**src/rtl/uart_cmd_ctrl.sv**
```systemverilog
// Command-frame controller: assembles HEADER,CMD,PARAM,CHK frames from UART bytes,
// strobes accepted commands and supervises inter-byte and inter-frame link timing.
module uart_cmd_ctrl #(
  parameter logic [7:0]  HEADER      = 8'hAA,
  parameter int unsigned BYTE_TO_CYC = 250_000,
  parameter int unsigned LINK_TO_CYC = 62_500_000
) (
  input  logic       clk,
  input  logic       rst,
  input  logic [7:0] rx_data,
  input  logic       rx_done,
  output logic       cmd_valid,
  output logic [7:0] cmd_code,
  output logic [7:0] cmd_param,
  output logic       frame_err,
  output logic       link_ok
);

  localparam logic [31:0] BYTE_LAST = 32'(BYTE_TO_CYC - 1);
  localparam logic [31:0] LINK_LAST = 32'(LINK_TO_CYC - 1);

  typedef enum logic [1:0] {IDLE, CMD, PARAM, CHK} state_t;

  state_t      state;
  state_t      state_nxt;
  logic [7:0]  cmd_tmp;
  logic [7:0]  par_tmp;
  logic [31:0] byte_tmr;
  logic [31:0] link_tmr;
  logic        timeout;
  logic        accept;
  logic        valid_nxt;
  logic        err_nxt;

  // A byte arriving on the expiry cycle takes priority over the timeout.
  assign timeout = (state != IDLE) && !rx_done && (byte_tmr == BYTE_LAST);

  always_ff @(posedge clk or posedge rst) begin
    if (rst) state <= IDLE;
    else     state <= state_nxt;
  end

  always_comb begin
    state_nxt = state;
    if (timeout) begin
      state_nxt = IDLE;
    end else if (rx_done) begin
      case (state)
        IDLE:    if (rx_data == HEADER) state_nxt = CMD;
        CMD:     state_nxt = PARAM;
        PARAM:   state_nxt = CHK;
        CHK:     state_nxt = IDLE;
        default: state_nxt = IDLE;
      endcase
    end
  end

  always_comb begin
    accept    = 1'b0;
    valid_nxt = 1'b0;
    err_nxt   = timeout;
    if (state == CHK && rx_done) begin
      if (rx_data == (cmd_tmp ^ par_tmp)) begin
        accept    = 1'b1;
        valid_nxt = 1'b1;
      end else begin
        err_nxt = 1'b1;
      end
    end
  end

  always_ff @(posedge clk or posedge rst) begin
    if (rst) begin
      cmd_tmp   <= '0;
      par_tmp   <= '0;
      cmd_code  <= '0;
      cmd_param <= '0;
      cmd_valid <= 1'b0;
      frame_err <= 1'b0;
    end else begin
      if (rx_done && state == CMD)   cmd_tmp <= rx_data;
      if (rx_done && state == PARAM) par_tmp <= rx_data;
      if (accept) begin
        cmd_code  <= cmd_tmp;
        cmd_param <= par_tmp;
      end
      cmd_valid <= valid_nxt;
      frame_err <= err_nxt;
    end
  end

  always_ff @(posedge clk or posedge rst) begin
    if (rst) begin
      byte_tmr <= '0;
    end else if (rx_done || state == IDLE || timeout) begin
      byte_tmr <= '0;
    end else begin
      byte_tmr <= byte_tmr + 32'd1;
    end
  end

  // Watchdog saturates so link_ok stays low indefinitely once the link is lost.
  always_ff @(posedge clk or posedge rst) begin
    if (rst) begin
      link_tmr <= '0;
      link_ok  <= 1'b0;
    end else begin
      if (accept)                      link_tmr <= '0;
      else if (link_tmr != LINK_LAST)  link_tmr <= link_tmr + 32'd1;

      if (accept)                      link_ok <= 1'b1;
      else if (link_tmr == LINK_LAST)  link_ok <= 1'b0;
    end
  end

endmodule

```
**config.mk**
```make
export PLATFORM = ihp-sg13g2
export DESIGN_NAME = uart_cmd_ctrl
export DESIGN_NICKNAME = d
export VERILOG_FILES = /design/src/rtl/uart_cmd_ctrl.sv
export SDC_FILE = /design/constraint.sdc
export NUM_CORES = 1
export LEC_CHECK = 0
export BUFFER_PORTS_ARGS = -buffer_cell sg13g2_buf_2
export CAP_MARGIN = 10
export CORE_UTILIZATION = 35
export DETAILED_ROUTE_END_ITERATION = 10
export PLACE_DENSITY = 0.53
export SLEW_MARGIN = 40
export SYNTH_ARGS = -nofsm -noshare
export SYNTH_HDL_FRONTEND = slang
export SYNTH_SLANG_ARGS = --single-unit
```
**constraint.sdc**
```tcl
create_clock -name clk -period 3.9 [get_ports clk]
set_input_delay 0.39 -clock clk [delete_from_list [all_inputs] [get_ports clk]]
set_output_delay 0.39 -clock clk [all_outputs]
set_load 0.02 [all_outputs]
```
==> results of run 1 <==
## cell type report
type | instances | area [um^2]
Clock buffer | 17 | 749
Inverter | 17 | 92.5
Fill cell | 1483 | 14600
Multi-Input combinational cell | 324 | 3640
Sequential cell | 101 | 4950
Clock inverter | 11 | 59.9
Timing Repair Buffer | 62 | 503
## worst min-delay path, delay by kind of cell (launching register included)
family         cells  cell delay, ps
AO/OA/AOI/OAI      2              90
flip-flops         1             170
## kinds of logic (layout without fill, tap and decap cells)
| family | Yosys count | count (layout) |
|---|---|---|
| DFF | 101 | 101 |
| muxes | 32 | 32 |
| and+or+nand+nor | 194 | 194 |
| AOI/OAI and AO/OA | 36 | 36 |
| xor gates and xnor gates | 62 | 62 |
| buffers and inverters | 44 | 107 |
## routing by layer
| metal | global-route usage, % | vias to the layer above |
|---|---|---|
| Metal5 | 0 | - |
| Metal4 | 0 | 0 |
| Metal3 | 8.14 | 24 |
| Metal1 | - | 1809 |
| Metal2 | 12.4 | 1484 |
## sequential cells by signal (all words and copies together) (netlist names)
register   cells
byte_tmr      32
link_ok        1
cmd_tmp        8
cmd_param      8
frame_err      1
cmd_code       8
state          2
link_tmr      32
cmd_valid      1
par_tmp        8
## Yosys cell counts (all sizes together)
| cell type | count |
|---|---|
| a21o | 2 |
| a21oi | 16 |
| a221oi | 1 |
| and2 | 2 |
| and3 | 2 |
| and4 | 5 |
| buf | 27 |
| dfrbpq | 101 |
| inv | 17 |
| mux2 | 32 |
| nand2 | 25 |
| nand2b | 5 |
| nand3 | 21 |
| nand3b | 2 |
| nand4 | 23 |
| nor2 | 58 |
| nor2b | 2 |
| nor3 | 9 |
| nor4 | 20 |
| o21ai | 17 |
| or2 | 5 |
| or3 | 13 |
| or4 | 2 |
| xnor2 | 32 |
| xor2 | 30 |
## power breakdown
group	internal, mW	switching [mW]
sequential	1.57	0.0767
combinational	0.129	0.113
clock	0.623	0.311
## metrics by stage
| stage | util [%] | instances | hold WS, ps | setup WS (ps) |
|---|---|---|---|---|
| finish | 40.6 | 532 | 296 | 2050 |
| global route | 40.6 | 532 | 269 | 1860 |
| CTS | 40.6 | 532 | 280 | 2010 |
| detailed placement | 37.3 | 504 | 287 | 1780 |
| global placement | 37.3 | 504 | 290 | 1870 |
| floorplan | - | 469 | 264 | 1560 |
## placed cells by master (no fill, tap or decap), types with 23 or more instances in the layout
cell / count
sg13g2_dfrbpq_1: 101
sg13g2_nand4_1: 23
sg13g2_buf_1: 33
sg13g2_nand2_1: 25
sg13g2_xnor2_1: 32
sg13g2_inv_1: 28
sg13g2_mux2_1: 32
sg13g2_buf_2: 29
sg13g2_xor2_1: 30
sg13g2_nor2_1: 58
## worst max-delay path by stage
stage | cells after the start | slack, ps | startpoint | to
global placement | 10 | 1870 | rx_data[7] | link_tmr[28]
detailed placement | 10 | 1780 | rx_data[7] | link_tmr[25]
floorplan | 1 | 1560 | rst | byte_tmr[0]
CTS | 9 | 2010 | cmd_tmp[2] | link_tmr[29]
global route | 9 | 1860 | cmd_tmp[0] | link_tmr[26]
finish | 9 | 2050 | cmd_tmp[2] | link_tmr[27]
==> impl_table.tex, run 1 <==
\begin{tabular}{lr}
\hline
Metric & Value \\
\hline
\multicolumn{2}{l}{\textbf{Setup path}} \\
Critical path data required time & 4090 ps \\
Kind of critical path & reg2reg \\
Critical path peak fanout & 8 \\
Most Frequent Cell on Critical Path & sg13g2\_buf\_1 \\
Length in cells of the worst reg-to-reg path & 9 \\
Critical Path End Type & flop \\
R2R Path Start & cmd\_tmp[2] \\
Destination of the worst register-to-register timing path & link\_tmr[27] \\
Worst-path cell chain & xor2\_1 -> xnor2\_1 -> nand4\_1 -> nor4\_2 -> buf\_1 -> buf\_1 -> buf\_1 -> buf\_1 -> nor2\_1 \\
Top Family by Delay on Critical Path & buffers and inverters \\
CP bufs+invs & 4 \\
Startpoint type of the worst setup path & flop \\
Setup slack of the worst register-to-register path & 2050 ps \\
Signal arrival time at the worst endpoint & 2040 ps \\
Slowest CP cell & sg13g2\_dfrbpq\_1 \\
Worst stage delay on the critical path & 220 ps \\
\multicolumn{2}{l}{\textbf{Worst hold path}} \\
Number of instances on the worst hold path & 2 \\
Hold wc startpoint & link\_tmr[2] \\
Endpoint with the worst hold slack & link\_tmr[2] \\
Tightest Hold Check Type & reg2reg \\
\multicolumn{2}{l}{\textbf{Floorplan}} \\
I/O pin count & 30 \\
Number of placement rows & 41 \\
Num tapcells & 0 \\
Die Ht & 194 um \\
Die X-Extent & 194 um \\
Area inside the core boundary & 0.0246 mm\^{}2 \\
Floorplan die area & 0.0378 mm\^{}2 \\
Starting density of the core & 36.1\% \\
\multicolumn{2}{l}{\textbf{Logic synthesis}} \\
Post-synthesis cell type count & 28 \\
Cell area after synthesis & 0.00890 mm\^{}2 \\
Largest cells by area after synthesis & sg13g2\_dfrbpq\_1 56\%, sg13g2\_mux2\_1 6.5\%, sg13g2\_xnor2\_1 5.2\% \\
Fraction of the mapped netlist area in compound gates & 3.81\% \\
Post-Synthesis Cells & 469 \\
Mapped Nets & 480 \\
Area share of and/or/nand/nor cells after synthesis & 20.4\% \\
Register bit count reported by yosys & 101 \\
Avg Cell Area, Syn & 19.0 um\^{}2 \\
Main combinational cell family by area after synthesis & simple AND/OR/NAND/NOR gates \\
Fraction of synthesized cell area taken by the top area cell type & 55.6\% \\
Count of warnings emitted by yosys & 1 \\
Sequential-to-total area share from yosys stat & 55.6\% \\
Most area-hungry cell type in the Yosys netlist & sg13g2\_dfrbpq\_1 \\
Xor and xnor area share after synthesis & 10.1\% \\
Multiplexer fraction of the synthesized cell area & 6.52\% \\
\multicolumn{2}{l}{\textbf{Clock tree}} \\
Quantity of hold-fixing buffers added after cts & 0 \\
CTS Buf Count & 17 \\
Number of resized instances in the post-cts repair step & 0 \\
CTS clk-pin slew, worst paths & 30 ps \\
Clk sinks & 101 \\
Later-pin clock latency in the skew report & 310 ps \\
Total number of H-tree levels & 4 \\
Setup Buffers After CTS & 0 \\
Clock tree from TritonCTS & done \\
Master cell of the clock root buffer & sg13g2\_buf\_8 \\
Clock tree buffer depth & 2 \\
\multicolumn{2}{l}{\textbf{Cells and area}} \\
Area of all placed cells without fillers & 0.00999 mm\^{}2 \\
P\&R area growth vs syn & 12.3\% \\
Ratio of cells with drive above 1 in the final layout & 9.21\% \\
Total inserted antenna cells & 0 \\
Final \#Nets & 534 \\
\multicolumn{2}{l}{\textbf{Pwr}} \\
Sum of internal, switching and leakage power & 2.82 mW \\
Worst supply voltage drop on vdd & 0.00500 V \\
Power per standard cell area & 282 mW/mm\^{}2 \\
LEAKAGE & 968 nW \\
\multicolumn{2}{l}{\textbf{Outcome}} \\
Outcome & finished with violations \\
Failing checks & fanout limit \\
\multicolumn{2}{l}{\textbf{Routing}} \\
Wire length on Metal4 & 63 um \\
Post-detailed-route DRC marker count & 0 \\
Iter 0 DRT Violations & 178 \\
Routed length on Metal2 & 7500 um \\
Routed length per instance & 25.6 um \\
Via/cell ratio & 6.23 \\
Overall via count from detail\_route & 3317 \\
Count of TritonRoute iterations in the first routing pass & 4 \\
Highest routed metal layer & Metal4 \\
Antenna-violating nets left & 0 \\
Metal3 Wirelength & 6050 um \\
Total routed wirelength & 13600 um \\
\multicolumn{2}{l}{\textbf{Timing}} \\
Period utilisation layout & 47.4\% \\
Max frequency & 541 MHz \\
Pin slew with the least headroom to its limit & 527 ps \\
Tmin final & 1850 ps \\
Max-Slew Margin vs Limit & 79.0\% \\
Number of max-fanout violations in the final report & 1 \\
Setup TNS Final & 0 ps \\
Count of final max-slew check failures & 0 \\
Fin. Hold Viols & 0 \\
RSZ-0062 raised after global routing & false \\
Final clock skew & 20.9 ps \\
Number of failing setup endpoints in the final timing report & 0 \\
\multicolumn{2}{l}{\textbf{Global route}} \\
Global-route total usage across every layer & 5.03\% \\
Wire length of the first global-routing pass & 22300 um \\
Largest net degree at the start of global routing & 17 \\
Antenna violations before repair & 0 \\
Total grt overflow & 0 \\
Vias in the first global route & 3583 \\
\multicolumn{2}{l}{\textbf{Placement}} \\
Weighted congestion reported at the end of routability-driven placement & 0.459 \\
Instance area after placement & 0.00918 mm\^{}2 \\
Port Buffers & 29 \\
Post-DP HPWL & 10000 um \\
\multicolumn{2}{l}{\textbf{Flow run}} \\
Max-cap violation count & 0 \\
\hline
\end{tabular}
(Power assumes the default switching activity.)
==> inputs of run 2 (changes only) <==
==> constraint.sdc (replaced) <==
create_clock -name clk -period 1.8 [get_ports clk]
set_input_delay 0.18 -clock clk [delete_from_list [all_inputs] [get_ports clk]]
set_output_delay 0.18 -clock clk [all_outputs]
set_load 0.02 [all_outputs]
==> run 2 against run 1 <==
The run still ends with fanout limit unresolved; clock power is 120% higher; first-iteration DRC count is 19% lower; count of clock-buffer cells in the layout stayed put; clock skew is 12 ps lower; combinational power is 120% higher; sequential cell count stayed put; critical path type unchanged; largest cell class unchanged.
==> impl_table.tex, run 2 (same netlist as run 1, synthesis figures left out) <==
\begin{tabular}{lr}
\hline
Metric & Value \\
\hline
\multicolumn{2}{l}{\textbf{Cells and area}} \\
Leading cell type in the layout, fill and taps excluded & sg13g2\_dfrbpq\_1 \\
Ratio of cells with drive above 1 in the final layout & 9.80\% \\
Final \#Nets & 543 \\
Largest registers & byte\_tmr: 32 flops, link\_tmr: 32 flops \\
Total inserted antenna cells & 0 \\
P\&R area growth vs syn & 13.2\% \\
Count of filler cells inserted in the layout & 1475 \\
Multi-input logic area & 0.00364 mm\^{}2 \\
Cell Count, Final, Fillers Out & 541 \\
Sequential standard cell area & 0.00495 mm\^{}2 \\
Leading cell types in the layout, fill and taps excluded & 101 x sg13g2\_dfrbpq\_1, 58 x sg13g2\_nor2\_1, 39 x sg13g2\_buf\_1 \\
\multicolumn{2}{l}{\textbf{Global route}} \\
Vias in the first global route & 3697 \\
Antenna violations before repair & 0 \\
Total grt overflow & 0 \\
Wire length of the first global-routing pass & 22700 um \\
Largest net degree at the start of global routing & 17 \\
Global-route total usage across every layer & 5.09\% \\
\multicolumn{2}{l}{\textbf{Clock tree}} \\
Later-pin clock latency in the skew report & 300 ps \\
Setup Buffers After CTS & 0 \\
Quantity of hold-fixing buffers added after cts & 0 \\
Master cell of the clock root buffer & sg13g2\_buf\_8 \\
CTS clk-pin slew, worst paths & 30 ps \\
Total number of H-tree levels & 4 \\
CTS Buf Count & 17 \\
Clock tree buffer depth & 2 \\
Number of resized instances in the post-cts repair step & 0 \\
Clk sinks & 101 \\
Clock tree from TritonCTS & done \\
\multicolumn{2}{l}{\textbf{Routing}} \\
Iter 0 DRT Violations & 144 \\
Count of TritonRoute iterations in the first routing pass & 4 \\
Total routed wirelength & 13800 um \\
Routed length per instance & 25.5 um \\
Antenna-violating nets left & 0 \\
Via/cell ratio & 6.29 \\
Overall via count from detail\_route & 3405 \\
Post-detailed-route DRC marker count & 0 \\
\multicolumn{2}{l}{\textbf{Worst hold path}} \\
Tightest Hold Check Type & in2reg \\
\multicolumn{2}{l}{\textbf{Setup path}} \\
Critical path peak fanout & 8 \\
Slowest CP cell & sg13g2\_nand4\_1 \\
Most Frequent Cell on Critical Path & sg13g2\_buf\_1 \\
Critical Path End Type & flop \\
Worst stage delay on the critical path & 260 ps \\
Signal arrival time at the worst endpoint & 1700 ps \\
Startpoint type of the worst setup path & flop \\
Kind of critical path & reg2reg \\
Critical path data required time & 1980 ps \\
Worst-path cell chain & xor2\_1 -> xnor2\_1 -> nand4\_1 -> nor4\_2 -> buf\_1 -> buf\_1 -> nor2\_1 \\
\multicolumn{2}{l}{\textbf{Timing}} \\
Period utilisation layout & 84.5\% \\
Max-Slew Margin vs Limit & 86.2\% \\
Max frequency & 658 MHz \\
Final clock skew & 9.44 ps \\
RSZ-0062 raised after global routing & false \\
Number of max-fanout violations in the final report & 1 \\
Tmin final & 1520 ps \\
Number of failing setup endpoints in the final timing report & 0 \\
Setup TNS Final & 0 ps \\
Count of final max-slew check failures & 0 \\
Fin. Hold Viols & 0 \\
Pin slew with the least headroom to its limit & 345 ps \\
Final hold slack & 97.7 ps \\
\multicolumn{2}{l}{\textbf{Outcome}} \\
Failing checks & fanout limit \\
Outcome & finished with violations \\
\multicolumn{2}{l}{\textbf{Pwr}} \\
Worst supply voltage drop on vdd & 0.00684 V \\
Power per standard cell area & 607 mW/mm\^{}2 \\
Sum of internal, switching and leakage power & 6.12 mW \\
LEAKAGE & 965 nW \\
\multicolumn{2}{l}{\textbf{Placement}} \\
Post-DP HPWL & 10200 um \\
Weighted congestion reported at the end of routability-driven placement & 0.459 \\
Post-Place Cells & 513 \\
Port Buffers & 29 \\
\multicolumn{2}{l}{\textbf{Floorplan}} \\
I/O pin count & 30 \\
Starting density of the core & 36.1\% \\
Num tapcells & 0 \\
Die Ht & 194 um \\
Area inside the core boundary & 0.0246 mm\^{}2 \\
Die X-Extent & 194 um \\
Floorplan die area & 0.0378 mm\^{}2 \\
Number of placement rows & 41 \\
\multicolumn{2}{l}{\textbf{Flow run}} \\
Max-cap violation count & 0 \\
\hline
\end{tabular}
run 2: path summary, 6_finish.rpt:
| kind | startpoint | to | slack (ps) | cells past startpoint |
|---|---|---|---|---|
| worst max-delay path | par_tmp[7] | link_tmr[26] | 280 | 7 |
| worst min-delay path | rx_done | state[0] | 100 | 3 |
| worst max register to register | par_tmp[7] | link_tmr[26] | 280 | 7 |
| worst min register to register | link_tmr[2] | link_tmr[2] | 290 | 2 |
| max in group asynchronous | rst | byte_tmr[8] | 1100 | 4 |
| min in group asynchronous | rst | link_tmr[23] | 150 | 2 |
run 2: cell type report:
class                           instances  share of cell area [%]
Inverter                               17                   0.936
Timing Repair Buffer                   71                    5.80
Multi-Input combinational cell        324                    36.1
Sequential cell                       101                    49.1
Clock inverter                         11                   0.594
Clock buffer                           17                    7.44
run 2: power by group:
part           switching [mW]  internal, mW  total, mW
sequential              0.164          3.40       3.56
clock                   0.671          1.35       2.02
combinational           0.253         0.281      0.533
total                    1.09          5.03       6.12
run 2: critical path: cells and delay by family, from the launching register on:
family | cells | cell delay (ps)
buf+inv | 2 | 390
simple gates | 3 | 530
flops | 1 | 200
xor+xnor | 2 | 270
run 2: through the flow:
step / setup WS (ps) / util [%] / cell area (um^2)
4_1_cts: 259 / 40.9 / 10100
5_1_grt: 127 / 40.9 / 10100
2_1_floorplan: 475 / - / 8900
3_3_place_gp: 277 / 37.6 / 9270
6_report: 280 / 40.9 / 10100
3_5_place_dp: 194 / 37.6 / 9270
run 2: layer usage:
layer   routed length [um]  share of wire [%]  track usage (%)
Metal2                7640                 55             12.6
Metal3                6120                 44             8.20
Metal4                  53               0.38                0
Metal5                   0                  0                0
==> inputs of run 3 (changes only) <==
--- a/config.mk
+++ b/config.mk
@@ -9,7 +9,7 @@
 export CAP_MARGIN = 10
 export CORE_UTILIZATION = 35
 export DETAILED_ROUTE_END_ITERATION = 10
-export PLACE_DENSITY = 0.53
+export PLACE_DENSITY = 0.55
 export SLEW_MARGIN = 40
 export SYNTH_ARGS = -nofsm -noshare
 export SYNTH_HDL_FRONTEND = slang
==> constraint.sdc (replaced) <==
create_clock -name clk -period 1.3 [get_ports clk]
set_input_delay 0.13 -clock clk [delete_from_list [all_inputs] [get_ports clk]]
set_output_delay 0.13 -clock clk [all_outputs]
set_load 0.02 [all_outputs]
==> run 3 against run 2 <==
The run ends with fanout limit, setup timing unresolved; clock power rose by 39%; largest power group unchanged; critical endpoint is now byte_tmr[22]; highest routed layer is now Metal5; critical path type unchanged; non-clock buffer count rose by 80; critical path depth rose by 1; cell area rose by 11%.
==> impl_table.tex, run 3 (same netlist as run 1, synthesis figures left out) <==
\begin{tabular}{lr}
\hline
Metric & Value \\
\hline
\multicolumn{2}{l}{\textbf{Outcome}} \\
Outcome & finished with violations \\
Failing checks & fanout limit, setup timing \\
\multicolumn{2}{l}{\textbf{Setup path}} \\
Worst stage delay on the critical path & 240 ps \\
Critical path peak fanout & 7 \\
Startpoint type of the worst setup path & flop \\
Slowest CP cell & sg13g2\_nor4\_2 \\
Kind of critical path & reg2reg \\
Critical path data required time & 1470 ps \\
Signal arrival time at the worst endpoint & 1540 ps \\
Critical Path End Type & flop \\
Worst-path cell chain & nand4\_1 -> buf\_4 -> nor4\_2 -> nand4\_1 -> buf\_2 -> buf\_8 -> or3\_1 -> a21oi\_2 \\
Most Frequent Cell on Critical Path & sg13g2\_nand4\_1 \\
\multicolumn{2}{l}{\textbf{Routing}} \\
Count of TritonRoute iterations in the first routing pass & 4 \\
Via/cell ratio & 5.89 \\
Antenna-violating nets left & 0 \\
Iter 0 DRT Violations & 210 \\
Post-detailed-route DRC marker count & 0 \\
Overall via count from detail\_route & 3656 \\
Routed length per instance & 24.1 um \\
Total routed wirelength & 14900 um \\
\multicolumn{2}{l}{\textbf{Cells and area}} \\
Area of all placed cells without fillers & 0.0112 mm\^{}2 \\
Total inserted antenna cells & 0 \\
Ratio of cells with drive above 1 in the final layout & 20.1\% \\
Final \#Nets & 623 \\
Largest registers & byte\_tmr: 32 flops, link\_tmr: 32 flops \\
P\&R area growth vs syn & 25.8\% \\
Count of filler cells inserted in the layout & 1430 \\
Leading cell type in the layout, fill and taps excluded & sg13g2\_buf\_1 \\
Leading cell types in the layout, fill and taps excluded & 91 x sg13g2\_buf\_1, 87 x sg13g2\_dfrbpq\_1, 41 x sg13g2\_buf\_2 \\
\multicolumn{2}{l}{\textbf{Clock tree}} \\
Clock tree from TritonCTS & done \\
Clk sinks & 101 \\
Total number of H-tree levels & 4 \\
Master cell of the clock root buffer & sg13g2\_buf\_8 \\
CTS clk-pin slew, worst paths & 30 ps \\
CTS Buf Count & 17 \\
Later-pin clock latency in the skew report & 300 ps \\
Clock tree buffer depth & 2 \\
\multicolumn{2}{l}{\textbf{Placement}} \\
Post-DP HPWL & 11200 um \\
Port Buffers & 29 \\
Pre-CTS worst setup slack & -44.5 ps \\
Weighted congestion reported at the end of routability-driven placement & 0.467 \\
Instance area after placement & 0.00989 mm\^{}2 \\
\multicolumn{2}{l}{\textbf{Pwr}} \\
Relative contribution of combinational cells to total power & 11.1\% \\
Power per standard cell area & 773 mW/mm\^{}2 \\
Internal Pwr Total & 7.10 mW \\
Clock share of power & 32.4\% \\
Psw & 1.54 mW \\
Net switching share of the total power & 17.9\% \\
Worst supply voltage drop on vdd & 0.0116 V \\
Power share of the sequential group & 56.5\% \\
LEAKAGE & 912 nW \\
\multicolumn{2}{l}{\textbf{Global route}} \\
Total grt overflow & 0 \\
Largest net degree at the start of global routing & 17 \\
Antenna violations before repair & 0 \\
Vias in the first global route & 3811 \\
Wire length of the first global-routing pass & 23700 um \\
Global-route total usage across every layer & 5.34\% \\
\multicolumn{2}{l}{\textbf{Floorplan}} \\
Floorplan die area & 0.0378 mm\^{}2 \\
Starting density of the core & 36.1\% \\
Num tapcells & 0 \\
Die X-Extent & 194 um \\
Area inside the core boundary & 0.0246 mm\^{}2 \\
Die Ht & 194 um \\
Number of placement rows & 41 \\
I/O pin count & 30 \\
\multicolumn{2}{l}{\textbf{Timing}} \\
Setup ws final & -66.3 ps \\
Tmin final & 1370 ps \\
Final clock skew & 16.5 ps \\
Number of failing setup endpoints in the final timing report & 30 \\
Final hold slack & 63.0 ps \\
RSZ-0062 raised after global routing & true \\
Pin slew with the least headroom to its limit & 265 ps \\
Max-Slew Margin vs Limit & 89.4\% \\
Fin. Hold Viols & 0 \\
Period utilisation layout & 105\% \\
Setup TNS Final & -585 ps \\
Number of max-fanout violations in the final report & 1 \\
Max frequency & 732 MHz \\
Count of final max-slew check failures & 0 \\
\multicolumn{2}{l}{\textbf{Worst hold path}} \\
Tightest Hold Check Type & in2reg \\
\multicolumn{2}{l}{\textbf{Flow run}} \\
Max-cap violation count & 0 \\
\hline
\end{tabular}
==> run 3: cell types whose count changed in the layout (fill, tap and decap cells not counted), sizes merged <==
cell and change:
buf +80
==> run 3: metrics by stage <==
stage | power (mW) | utilization [%] | cells
3_3_place_gp | 5.82 | 40.2 | 579
4_1_cts | 8.69 | 43.9 | 608
6_report | 8.65 | 45.5 | 621
3_5_place_dp | 5.83 | 40.2 | 579
5_1_grt | 8.94 | 45.5 | 621
2_1_floorplan | 5.49 | - | 469
==> run 3: final cells by class <==
class	count	area [um^2]	area share [%]
inverter	17	96.2	0.859
timing repair buffer	151	1530	13.6
sequential	101	4970	44.4
clock buffer	17	749	6.69
clock inverter	11	59.9	0.535
multi-input combinational	324	3790	33.8
==> run 3: power by group through the flow <==
stage          sequential [mW]  combinational [mW]  clock [mW]
2_1_floorplan             4.90               0.591           0
3_3_place_gp              4.92               0.893           0
3_5_place_dp              4.93               0.900           0
4_1_cts                   4.89               0.939        2.86
5_1_grt                   4.92                1.05        2.97
6_report                  4.89               0.957        2.80
==> run 3: critical path, delay by kind of cell, from the launching register on <==
kind	cells	cell delay, ps
compound gates	1	80
flops	1	190
buf+inv	3	330
simple gates	4	660
==> run 3: final timing paths <==
kind | slack [ps] | from | cells after the start | to
hold reg to reg | 290 | link_tmr[2] | 2 | link_tmr[2]
setup reg to reg | -70 | byte_tmr[0] | 8 | byte_tmr[22]
max in group asynchronous | 800 | rst | 4 | byte_tmr[24]
hold / removal | 60 | rx_done | 3 | state[0]
min in group asynchronous | 190 | rst | 3 | link_tmr[5]
setup / recovery | -70 | byte_tmr[0] | 8 | byte_tmr[22]
==> run 3: metal layers <==
layer | up-vias | global-route usage, % | part of all wire (%) | routed length (um)
Metal5 | - | 0 | 0.047 | 7
Metal4 | 2 | 0 | 0.92 | 137
Metal3 | 43 | 8.35 | 43 | 6380
Metal2 | 1616 | 13.6 | 56 | 8420
Metal1 | 1995 | - | - | -
==> run 3: timing repair <==
action | 4_1_cts | 5_1_grt
setup endpoints to repair | 52 | 81
hold buffers | 0 | 0
pin swaps | 17 | 29
gates cloned | 0 | 0
setup buffers | 1 | 13
gates resized for setup | 19 | 46
